**src/rtl/phase_seq.sv**
```systemverilog
// One-hot instruction phase sequencer with reset-release start, halt/restart, skip and stall.
// Latency: all outputs registered; a control input takes effect on the next rising clk edge.
// Backpressure: stall (or, with PHASE_SEQ_STEP_EN and step_mode, the absence of step) holds the phase.
// Optional feature macro: PHASE_SEQ_STEP_EN adds step_mode/step single-step inputs.
module phase_seq #(
   parameter int NPHASE = 5,
   parameter int SYNC_N = 3,
   parameter int CNT_W  = 16
) (
   input  logic              clk,
   input  logic              n_rst,
   input  logic              hlt,
   input  logic              restart,
   input  logic              stall,
   input  logic              skip,
`ifdef PHASE_SEQ_STEP_EN
   input  logic              step_mode,
   input  logic              step,
`endif
   output logic [NPHASE-1:0] phase,
   output logic              busy,
   output logic              instr_done,
   output logic [CNT_W-1:0]  instr_cnt
);

   localparam logic [1:0] ST_IDLE = 2'd0;
   localparam logic [1:0] ST_RUN  = 2'd1;
   localparam logic [1:0] ST_HALT = 2'd2;

   localparam logic [NPHASE-1:0] PH_FIRST = NPHASE'(1);

   logic [SYNC_N-1:0] sync_q, sync_d;
   logic [1:0]        state_q, state_d;
   logic [NPHASE-1:0] phase_q, phase_d;
   logic              busy_q, busy_d;
   logic              done_q, done_d;
   logic [CNT_W-1:0]  cnt_q, cnt_d;
   logic              start_evt;
   logic              adv_en;

   // Reset-release synchroniser: ones shift in from the LSB after n_rst rises.
   assign sync_d    = {sync_q[SYNC_N-2:0], 1'b1};
   // The 0->1 boundary reaching the top two stages marks the single start event.
   assign start_evt = !sync_q[SYNC_N-1] && sync_q[SYNC_N-2];

`ifdef PHASE_SEQ_STEP_EN
   // In step mode the sequencer only advances in cycles carrying a step pulse.
   assign adv_en = !step_mode || step;
`else
   assign adv_en = 1'b1;
`endif

   // Next-state decode in priority order: hlt, restart, start, skip, stall/no-step, rotate.
   always_comb begin
      state_d = state_q;
      phase_d = phase_q;
      busy_d  = busy_q;
      done_d  = 1'b0;
      cnt_d   = cnt_q;
      if (hlt) begin
         state_d = ST_HALT;
         phase_d = '0;
         busy_d  = 1'b0;
      end else if (restart && (state_q == ST_HALT)) begin
         state_d = ST_RUN;
         phase_d = PH_FIRST;
         busy_d  = 1'b1;
      end else if (start_evt && (state_q == ST_IDLE)) begin
         state_d = ST_RUN;
         phase_d = PH_FIRST;
         busy_d  = 1'b1;
      end else if (state_q == ST_RUN) begin
         if (skip && adv_en && !phase_q[0]) begin
            // Early end of instruction: back to the first phase, counts as completion.
            phase_d = PH_FIRST;
            done_d  = 1'b1;
         end else if (stall || !adv_en) begin
            phase_d = phase_q;
         end else begin
            phase_d = {phase_q[NPHASE-2:0], phase_q[NPHASE-1]};
            done_d  = phase_q[NPHASE-1];
         end
      end
      if (done_d) begin
         cnt_d = cnt_q + 1'b1;
      end
   end

   // State and output registers, cleared asynchronously by n_rst.
   always_ff @(posedge clk or negedge n_rst) begin
      if (!n_rst) begin
         sync_q  <= '0;
         state_q <= ST_IDLE;
         phase_q <= '0;
         busy_q  <= 1'b0;
         done_q  <= 1'b0;
         cnt_q   <= '0;
      end else begin
         sync_q  <= sync_d;
         state_q <= state_d;
         phase_q <= phase_d;
         busy_q  <= busy_d;
         done_q  <= done_d;
         cnt_q   <= cnt_d;
      end
   end

   assign phase      = phase_q;
   assign busy       = busy_q;
   assign instr_done = done_q;
   assign instr_cnt  = cnt_q;

endmodule
```
**config.mk**
```make
export PLATFORM = ihp-sg13g2
export DESIGN_NAME = phase_seq
export DESIGN_NICKNAME = d
export VERILOG_FILES = /design/src/rtl/phase_seq.sv
export SDC_FILE = /design/constraint.sdc
export NUM_CORES = 1
export LEC_CHECK = 0
export BUFFER_PORTS_ARGS = -buffer_cell sg13g2_buf_2
export CORE_MARGIN = 20
export CORE_UTILIZATION = 43
export CTS_BUF_LIST = sg13g2_buf_8
export CTS_CLUSTER_DIAMETER = 150
export DETAILED_ROUTE_END_ITERATION = 10
export HOLD_SLACK_MARGIN = 0.08
export PLACE_DENSITY = 0.65
export SLEW_MARGIN = 15
export SYNTH_ARGS = -nofsm -noshare
export SYNTH_HDL_FRONTEND = slang
export SYNTH_SLANG_ARGS = --single-unit
```
**constraint.sdc**
```tcl
create_clock -name clk -period 2.5 [get_ports clk]
set_input_delay 0.25 -clock clk [delete_from_list [all_inputs] [get_ports clk]]
set_output_delay 0.25 -clock clk [all_outputs]
set_load 0.005 [all_outputs]
```
=== After elaboration in Yosys (flattened, before gate mapping) ===
Index checks and enable logic that the tools add are counted.
W data, S select, Z words.

* Input bits: 6
* Register bits: 28
* Output and inout bits: 23

* Equal/unequal tests: 3
* Mux-type cells: 18
* Reduce and logical (&&, ||, !) cells: 10
* $add $sub $neg: 1

{| class="wikitable"
|+ Operators by type and width
! operator !! count
|-
| $mux W5 || 6
|-
| $add A16 B1 Y16 const B || 1
|-
| $mux W1 || 9
|-
| $mux W2 || 3
|-
| $ne A5 B2 Y1 const B || 1
|-
| $logic_and A1 B1 Y1 || 4
|-
| $reduce_bool A4 Y1 || 1
|-
| $reduce_bool A3 Y1 || 1
|-
| $eq A2 B1 Y1 const B || 1
|-
| $eq A2 B2 Y1 const B || 1
|-
| $logic_not A1 Y1 || 2
|-
| $logic_not A2 Y1 || 1
|-
| $reduce_and A2 Y1 || 1
|}

=== Longest topological paths before layout ===
Gate-level depths: netlist (run 1).

* Depth in word-level cells: 7
* Gate-level depth with buffers: 6
* Mapped depth without buffers: 4

=== Least setup slack after synthesis (run 1) ===
Ideal clock, no wire load.

* Path type: reg-to-reg
* Start: reg phase_q[0], in the netlist phase[0]
* End: reg cnt_q[10], in the netlist instr_cnt[10]
* Stages on the path, launching flop included: 7
* Library setup time: 124 ps
* Setup slack: 1485 ps
* Arrival time: 891 ps
* Clock period less this slack: 1015 ps
* Buffers on the path: 2
* Cell sequence: dfrbpq_1 > nand2b_2 > a21o_1 > buf_4 > buf_8 > nor4_1 > xor2_1

* Cells in the longest elaborated chain, start to end: 7

{| class="wikitable"
|+ Ends and longest elaborated chain
! element !! RTL line !! text
|-
| from (decl) || 34 || <nowiki>logic [NPHASE-1:0] phase_q, phase_d;</nowiki>
|-
| from (signal assigned) || 101 || <nowiki>phase_q <= phase_d;</nowiki>
|-
| $logic_not A1 Y1 || 73 || <nowiki>if (skip && adv_en && !phase_q[0]) begin</nowiki>
|-
| $logic_and A1 B1 Y1 || 73 ||
|-
| $mux W1 || 73 ||
|-
| $mux W1 || 72 || <nowiki>end else if (state_q == ST_RUN) begin</nowiki>
|-
| $mux W1 || 68 || <nowiki>end else if (start_evt && (state_q == ST_IDLE)) begin</nowiki>
|-
| $mux W1 || 64 || <nowiki>end else if (restart && (state_q == ST_HALT)) begin</nowiki>
|-
| $mux W1 || 60 || <nowiki>if (hlt) begin</nowiki>
|-
| to (signal assigned) || 104 || <nowiki>cnt_q <= cnt_d;</nowiki>
|-
| to (decl) || 37 || <nowiki>logic [CNT_W-1:0] cnt_q, cnt_d;</nowiki>
|}

No other way between the ends.
A chain may end at the register's enable or synchronous reset.

=== Worst setup path in the final report (run 1) ===
* Start: reg cnt_q[3], in the netlist instr_cnt[3]
* End: reg cnt_q[9], in the netlist instr_cnt[9]

* Cells in the longest elaborated chain, start to end: 1

{| class="wikitable"
|+ Ends and longest elaborated chain
! element !! RTL line !! text
|-
| $add A16 B1 Y16 || 85 || <nowiki>cnt_d = cnt_q + 1'b1;</nowiki>
|}

No other way between the ends.

==> flow_summary_export.csv, run 1 <==
group,metric,value,unit
layout,fin_nets,162,
clock_tree,cts_buffers,5,
min_path,hp-class,"reg2reg",
power,p_int,0.836,mW
sta,finalHoldViolCount,0,
drt,dr.first_iter.drc_count,40,
power,power.total,1.02,mW
drt,wl,3720,um
clock_tree,postCtsResizedCells,0,
power,p_sw_frac,0.179,
floorplan,die_area,12700,um^2
global_routing,grt_pass1_wl,5860,um
layout,fin_cells,155,
sta,worst_slew_pin_slew,0.259,ns
global_routing,grt_max_degree,9,
setup_path,arrival,1.21,ns
logic_synthesis,synth_warnings,1,
drt,wl_per_cell,24.0,um
global_routing,grt_remaining_overflow,0,
floorplan,tap_cells,0,
global_routing,grt_use_total,0.0434,
place,hpwl,2910,um
sta,setup_tns,0,ns
logic_synthesis,synthTopCellsByCount,"27 x dfrbpq_1, 13 x xor2_1, 12 x nor4_1, 7 x a21oi_1",
drt,final_antenna_net_count,0,
sta,fanout_violations,0,
logic_synthesis,synth.top_cell.area_share,0.583,
sta,finalMaxSlewViolations,0,
clock_tree,postCtsSetupBuffers,0,
logic_synthesis,netlist_area,2270,um^2
sta,rsz0062_at_grt,"no",
power,ir_drop,0.00722,V
clock_tree,cts_buffer_depth,2,
setup_path,crit_fanout,7,
power,p_sw,0.182,mW
place,detailed_place.area,2530,um^2
clock_tree,ctsHoldBuffers,0,
logic_synthesis,synth.area.top_cells,"dfrbpq_1 58%, xor2_1 8.3%, nor4_1 5.8%",
place,io_buffer_count,28,
sta,final.setup_skew,0.00216,ns
logic_synthesis,synth_seq_cells,27,
power,clock_power_share,0.242,
floorplan,start_util,0.460,
logic_synthesis,syn_inst,117,
run,drv_cap,0,
layout,post-route-cell-area,2650,um^2
drt,vias,912,
clock_tree,clk_pin_slew,0.03,ns
setup_path,crit_type,"reg2reg",
floorplan,core_area,4930,um^2
drt,routed_via_density,5.88,
floorplan,std_cell_rows,18,
global_routing,first_global_vias,947,
setup_path,endpoint_kind,"flip-flop",
sta,slew_headroom,0.897,
setup_path,cp.required,2.52,ns
logic_synthesis,post-synth-top-count-cell,"dfrbpq_1",
power,combPwrFrac,0.102,
sta,fin_hold_ws,0.193,ns
clock_tree,clkLatencyLatePin,0.14,ns
clock_tree,cts-root-buf,"buf_8",
sta,timing.fmax,841,MHz
logic_synthesis,yosysUniqueCellTypes,24,
clock_tree,cts_tree,"built",
logic_synthesis,yosys.area.top_type,"dfrbpq_1",
clock_tree,clock_sinks,27,
clock_tree,htreeDepth,2,
logic_synthesis,syn_area_per_cell,19.4,um^2
sta,post-route-period-util,0.476,
layout,n_antenna_cell,0,
place,place.gp.congestion,0.501,
setup_path,start_kind,"flip-flop",
power,p_per_area,384,nW/um^2
drt,dr.pass1.iters,4,
global_routing,antenna_found_initial,0,
floorplan,die_w,113,um
place,dp_cells,149,
sta,setup_viol,0,
logic_synthesis,ys_seq_area_frac,0.583,
sta,period_needed,1.19,ns
layout,drive_gt1_frac,0.219,
logic_synthesis,synth-main-ff-cell,"dfrbpq_1",
power,p_leak,155,nW
floorplan,io_pins,29,
status,outcome,"completed",
logic_synthesis,postSynthNetCount,123,
drt,drcViolationCount,0,
layout,syn_to_final_growth,16.8,%
power,p_seq_frac,0.655,
floorplan,dieHeight,113,um
-- cell usage in the layout (no fill, tap or decap), types with 3 or more instances in the layout --
master	n
buf_2	28
dfrbpq_1	27
xor2_1	13
nor4_1	12
buf_1	10
a21oi_1	7
inv_1	7
nand2b_1	6
nand3_1	6
nand2_1	6
nand4_1	5
buf_8	5
a21o_1	3
and2_1	3
nor3_1	3
xnor2_1	3
-- worst max-delay path: stages (launching register included) --
cell and delay (ns):
dfrbpq_1 0.22, and3_1 0.22, nand4_1 0.27, nor4_1 0.21
xor2_1 0.15
-- routing by layer --
metal,up-vias,track usage,wire (um)
Metal2,396,0.107,1970
Metal3,10,0.0713,1720
Metal1,506,-,-
Metal4,0,0,23
Metal5,-,0,0
-- power by group through the flow --
| stage | logic, mW | registers [mW] | clock network (mW) |
|---|---|---|---|
| floorplan | 0.0522 | 0.668 | 0 |
| detailed placement | 0.107 | 0.673 | 0 |
| global route | 0.117 | 0.674 | 0.270 |
| finish | 0.104 | 0.667 | 0.247 |
| CTS | 0.107 | 0.668 | 0.254 |
| global placement | 0.106 | 0.672 | 0 |
-- stage by stage --
stage	setup slack, ns	util
after global routing	1.18	0.538
after floorplan	1.48	-
after global placement	1.31	0.513
final	1.31	0.538
after detailed placement	1.32	0.513
after CTS	1.33	0.538
-- final cells by class --
cell class | instances | area (um^2)
Inverter | 6 | 32.7
Timing Repair Buffer | 38 | 327
Tie cell | 1 | 7.26
Fill cell | 285 | 2280
Multi-Input combinational cell | 77 | 838
Clock buffer | 5 | 118
Sequential cell | 27 | 1320
Clock inverter | 1 | 5.44
-- cell families (layout without fill, tap and decap cells) --
kind of cell	count (synthesis)	after routing	synth area share
AND/OR/NAND/NOR	48	48	0.209
flip-flops	27	27	0.583
XOR/XNOR	16	16	0.102
AO/OA/AOI/OAI	13	13	0.0575
buffers and inverters	12	50	0.0448
other	1	1	0.00320
-- state kept, by name, indices dropped and copies added (netlist names) --
| signal | count |
|---|---|
| state_q | 2 |
| phase | 5 |
| instr_cnt | 16 |
| sync_q | 3 |
| instr_done | 1 |
-- final timing paths --
path / end / cells past startpoint / slack [ns] / start
worst max-delay path: instr_cnt[9] / 4 / 1.31 / instr_cnt[3]
worst min-delay path: sync_q[1] / 0 / 0.19 / sync_q[0]
worst max register to register: instr_cnt[9] / 4 / 1.31 / instr_cnt[3]
worst min register to register: sync_q[1] / 0 / 0.19 / sync_q[0]
max in group asynchronous: state_q[0] / 4 / 1.57 / n_rst
min in group asynchronous: instr_cnt[8] / 1 / 0.32 / n_rst
No activity file was read; power rests on OpenSTA's default activity.
==> run 2: changes to the inputs <==
Settings changed: ABC_AREA set to 1, PLACE_DENSITY 0.65 to 0.66.
Clock period 2.5 ns to 1.1 ns, I/O delays scaled along.
==> flow_summary_export.csv, run 2 <==
group,metric,value,unit
status,outcome,"finished with violations",
status,violations,"setup timing",
sta,post-route-period-util,1.05,
clock_tree,clk_pin_slew,0.03,ns
sta,finalHoldViolCount,0,
logic_synthesis,postSynthNetCount,117,
place,detailed_place.area,2530,um^2
drt,dr.pass1.iters,3,
sta,finalMaxSlewViolations,0,
place,place.gp.congestion,0.496,
logic_synthesis,ys_seq_area_frac,0.619,
setup_path,crit_type,"reg2reg",
layout,layout_commonest_cell,"buf_2",
clock_tree,cts_buffers,5,
floorplan,dieHeight,110,um
layout,fin_nets,178,
place,hpwl,2740,um
floorplan,std_cell_rows,17,
floorplan,tap_cells,0,
power,p_per_area,796,nW/um^2
logic_synthesis,synth_comb_area_leader,"simple AND/OR/NAND/NOR gates",
global_routing,grt_max_degree,9,
layout,drive_gt1_frac,0.306,
clock_tree,cts-root-buf,"buf_8",
power,combPwrFrac,0.080,
setup_path,arrival,1.18,ns
drt,metal4WireLength,6,um
layout,syn_to_final_growth,27.7,%
sta,final.setup_skew,0.00145,ns
layout,n_fill_cell,240,
drt,wl_per_cell,20.3,um
layout,n_antenna_cell,0,
logic_synthesis,netlist_area,2140,um^2
setup_path,crit_chain,"nand2_2 -> nor2_2 -> nand4_1 -> nor3_2 -> nand4_1 -> nor3_2 -> nand3_1 -> nand2_1",
setup_path,cp.required,1.13,ns
drt,routed_via_density,4.99,
layout,post-route-cell-area,2730,um^2
drt,wl_metal2,2040,um
setup_path,r2r-start,"instr_cnt[3]",
floorplan,core_area,4500,um^2
setup_path,cp-startpoint,"instr_cnt[3]",
clock_tree,clock_sinks,27,
logic_synthesis,post-synth-top-count-cell,"dfrbpq_1",
drt,dr.first_iter.drc_count,47,
setup_path,timing.critical_path.to,"instr_cnt[14]",
drt,vias,864,
logic_synthesis,yosys.area.top_type,"dfrbpq_1",
layout,largest_register_ff_count,16,
logic_synthesis,synth_seq_cells,27,
drt,final_antenna_net_count,0,
sta,fanout_violations,0,
logic_synthesis,synth.area.top_cells,"dfrbpq_1 62%, xnor2_1 6.8%, a21oi_1 4.2%",
setup_path,endpoint_kind,"flip-flop",
logic_synthesis,syn_area_per_cell,19.2,um^2
logic_synthesis,synth_compound_area_frac,0.0833,
layout,final_cell_mix,"29 x buf_2, 26 x buf_1, 24 x dfrbpq_1, 17 x inv_1, 10 x xnor2_1",
logic_synthesis,synthTopCellsByCount,"27 x dfrbpq_1, 14 x inv_1, 10 x a21oi_1, 10 x nand2_1, 10 x xnor2_1",
setup_path,r2r_slack,-0.05,ns
logic_synthesis,syn_inst,111,
setup_path,rr_worst_depth,8,
drt,drcViolationCount,0,
power,clock_power_share,0.264,
clock_tree,clkLatencyLatePin,0.14,ns
sta,timing.fmax,868,MHz
logic_synthesis,synth-main-ff-cell,"dfrbpq_1",
sta,worst_slew_pin_slew,0.224,ns
logic_synthesis,synthSimpleGateAreaFrac,0.140,
setup_path,r2r-end,"instr_cnt[14]",
setup_path,worstSetupPathDepth,8,
power,p_sw,0.348,mW
sta,slew_headroom,0.911,
power,p_sw_frac,0.160,
logic_synthesis,yosysUniqueCellTypes,22,
floorplan,io_pins,29,
clock_tree,cts_buffer_depth,2,
place,io_buffer_count,28,
drt,wl,3510,um
floorplan,start_util,0.474,
min_path,holdPathStages,2,
logic_synthesis,synth_warnings,1,
setup_path,slowest_delay,0.19,ns
global_routing,antenna_found_initial,0,
min_path,hp-class,"in2reg",
global_routing,first_global_vias,888,
sta,setup_ws,-0.0516,ns
setup_path,path_buf_inv,0,
setup_path,crit_fanout,3,
drt,wl_metal3,1470,um
global_routing,grt_remaining_overflow,0,
run,drv_cap,0,
sta,period_needed,1.15,ns
clock_tree,cts_tree,"built",
sta,fin_hold_ws,0.135,ns
setup_path,start_kind,"flip-flop",
power,ir_drop,0.00526,V
logic_synthesis,synth.top_cell.area_share,0.619,
sta,rsz0062_at_grt,"yes",
floorplan,die_area,12200,um^2
floorplan,die_w,110,um
global_routing,grt_use_total,0.0417,
setup_path,cp_slowest_cell,"dfrbpq_1",
power,p_seq_frac,0.656,
power,p_int,1.82,mW
sta,setup_viol,2,
logic_synthesis,synth.area.mux_share,0,
global_routing,grt_pass1_wl,5520,um
power,p_leak,126,nW
logic_synthesis,synthXorXnorAreaFrac,0.0952,
setup_path,critPathTopFamily,"simple AND/OR/NAND/NOR gates",
clock_tree,htreeDepth,2,
==> run 2: worst min path at each step <==
stage / from / to / slack, ns
6_report: hlt / state_q[0] / 0.13
5_1_grt: hlt / state_q[0] / 0.14
4_1_cts: hlt / state_q[0] / 0.13
3_5_place_dp: sync_q[0] / sync_q[1] / 0.18
3_3_place_gp: sync_q[0] / sync_q[1] / 0.19
2_1_floorplan: sync_q[0] / sync_q[1] / 0.18
==> run 2: per-stage QoR <==
step	power (mW)	std cells	util	setup TNS (ns)	worst slack [ns]
floorplan	1.50	111	-	-0.185	-0.0720
global placement	1.59	159	0.562	-0.0281	-0.0147
detailed placement	1.60	159	0.562	-0.158	-0.0753
CTS	2.19	170	0.598	-0.0598	-0.0482
global route	2.25	173	0.606	-0.435	-0.147
finish	2.17	173	0.606	-0.0702	-0.0516
==> run 2: timing repair <==
action / in CTS / in global routing
cloned: 0 / 0
setup buffers: 3 / 4
gates resized for setup: 3 / 3
endpoints found under the setup margin: 3 / 10
hold buffers: 0 / 0
pin swaps: 6 / 4
hold endpoints to repair: 0 / 0
==> run 2: routing by layer <==
layer	part of all wire	global-route usage
Metal2	0.58	0.109
Metal3	0.42	0.0638
Metal4	0.0017	0
Metal5	0	0
==> run 2: layout make-up <==
cell class / count / area [um^2] / share of cell area
clock buffers: 5 / 118 / 0.0432
tie cells: 1 / 7.26 / 0.00266
flip-flops and latches: 27 / 1330 / 0.487
clock inverters: 3 / 16.3 / 0.00599
repair buffers: 55 / 452 / 0.166
multi-input cells: 65 / 704 / 0.258
inverters: 17 / 102 / 0.0373
==> run 2: power by group through the flow <==
stage,clock (mW),combinational (mW),sequential [mW]
finish,0.574,0.173,1.42
global route,0.631,0.195,1.43
CTS,0.590,0.172,1.42
detailed placement,0,0.169,1.43
global placement,0,0.167,1.43
floorplan,0,0.0559,1.44
==> run 2: cells by family after synthesis <==
logic type,count (synthesis)
buf+inv,18
simple gates,32
other cells,1
flops,27
xor+xnor,14
compound gates,19
==> run 3: changes to the inputs <==
Settings changed: BUFFER_PORTS_ARGS -buffer_cell sg13g2_buf_2 to -buffer_cell sg13g2_buf_4, TNS_END_PERCENT set to 30.
Clock period 1.1 ns to 1.5 ns, I/O delays scaled along.
==> flow_summary_export.csv, run 3 (same netlist as run 2, synthesis figures left out) <==
group,metric,value,unit
min_path,holdPathStages,2,
power,power.total,1.58,mW
min_path,worstHoldStart,"hlt",
clock_tree,clock_sinks,27,
sta,post-route-period-util,0.862,
place,place.gp.congestion,0.498,
setup_path,cp.required,1.51,ns
sta,worst_slew_pin_slew,0.222,ns
sta,final.setup_skew,0.00227,ns
global_routing,grt_remaining_overflow,0,
layout,drive_gt1_frac,0.295,
sta,slew_headroom,0.912,
drt,dr.first_iter.drc_count,29,
global_routing,grt_use_total,0.0421,
drt,final_antenna_net_count,0,
clock_tree,cts_buffers,5,
floorplan,tap_cells,0,
clock_tree,clk_pin_slew,0.03,ns
clock_tree,cts_tree,"built",
min_path,whs_endpoint,"state_q[0]",
sta,rsz0062_at_grt,"no",
clock_tree,cts_buffer_depth,2,
setup_path,arrival,1.31,ns
global_routing,grt_max_degree,9,
floorplan,dieHeight,110,um
layout,n_fill_cell,244,
sta,fin_hold_ws,0.169,ns
floorplan,die_area,12200,um^2
setup_path,r2r_slack,0.21,ns
sta,finalMaxSlewViolations,0,
clock_tree,ctsHoldBuffers,0,
drt,routed_via_density,5.50,
clock_tree,postCtsResizedCells,0,
clock_tree,postCtsSetupBuffers,0,
clock_tree,htreeDepth,2,
sta,setup_viol,0,
setup_path,r2r-start,"instr_cnt[1]",
floorplan,io_pins,29,
sta,finalHoldViolCount,0,
floorplan,std_cell_rows,17,
floorplan,start_util,0.474,
sta,fanout_violations,0,
layout,final_cell_mix,"28 x buf_4, 27 x dfrbpq_1, 15 x inv_1",
setup_path,endpoint_kind,"flip-flop",
setup_path,start_kind,"flip-flop",
drt,vias,820,
sta,period_needed,1.29,ns
global_routing,grt_pass1_wl,5410,um
layout,syn_to_final_growth,25.4,%
run,drv_cap,0,
setup_path,rr_worst_depth,7,
place,hpwl,2700,um
min_path,hp-class,"in2reg",
global_routing,first_global_vias,876,
layout,n_antenna_cell,0,
drt,wl_per_cell,22.7,um
floorplan,die_w,110,um
place,io_buffer_count,28,
floorplan,core_area,4500,um^2
status,outcome,"completed",
setup_path,crit_fanout,4,
drt,dr.pass1.iters,4,
setup_path,r2r-end,"instr_cnt[13]",
setup_path,crit_type,"reg2reg",
drt,drcViolationCount,0,
sta,timing.fmax,773,MHz
layout,fin_nets,156,
power,p_leak,131,nW
clock_tree,clkLatencyLatePin,0.14,ns
layout,layout_commonest_cell,"buf_4",
sta,setup_tns,0,ns
power,ir_drop,0.00778,V
power,p_per_area,589,nW/um^2
layout,largest_register_ff_count,16,
clock_tree,cts-root-buf,"buf_8",
drt,wl,3380,um
global_routing,antenna_found_initial,0,
[run 3: cell count changes in the layout (fill, tap and decap cells not counted), sizes merged]
cell,change
inv,-2
buf,-22
[run 3: power breakdown]
group,switching (mW),internal [mW]
sequential,0.0278,1.02
clock,0.169,0.248
combinational,0.0487,0.0639
total,0.245,1.33
[run 3: routing by layer]
metal,track usage,routed length [um]
Metal5,0,0
Metal4,0,34
Metal3,0.0683,1460
Metal2,0.104,1890
[run 3: area by class of cell]
type | instances | area (um^2) | share of cell area
Timing Repair Buffer | 33 | 443 | 0.165
Tie cell | 1 | 7.26 | 0.00271
Sequential cell | 27 | 1320 | 0.494
Clock inverter | 1 | 5.44 | 0.00203
Inverter | 17 | 102 | 0.0379
Multi-Input combinational cell | 65 | 680 | 0.254
Clock buffer | 5 | 118 | 0.0440
[run 3: worst max-delay path, stage by stage (launching register included)]
cell and delay [ns]:
dfrbpq_1 0.22, nand2_1 0.10, nor2_2 0.09, nand4_1 0.12, nor3_2 0.14, nand4_1 0.20, nor3_2 0.15, xor2_1 0.14
[run 3: stage by stage]
step                std cells  setup slack [ns]  cell area [um^2]  utilization
floorplan                 111             0.313              2140            -
global placement          143             0.246              2550        0.567
detailed placement        143             0.220              2550        0.567
CTS                       149             0.210              2680        0.595
global route              149            0.0675              2680        0.595
finish                    149             0.207              2680        0.595
[run 3: how the worst max path moves through the flow]
stage                 start       endpoint  slack [ns]  cells after the start
3_5_place_dp   instr_cnt[1]  instr_cnt[15]        0.22                      8
5_1_grt        instr_cnt[1]  instr_cnt[15]        0.07                      8
2_1_floorplan      phase[0]  instr_cnt[14]        0.31                     11
4_1_cts        instr_cnt[1]  instr_cnt[15]        0.21                      8
3_3_place_gp   instr_cnt[1]  instr_cnt[15]        0.25                      8
6_report       instr_cnt[1]  instr_cnt[13]        0.21                      7
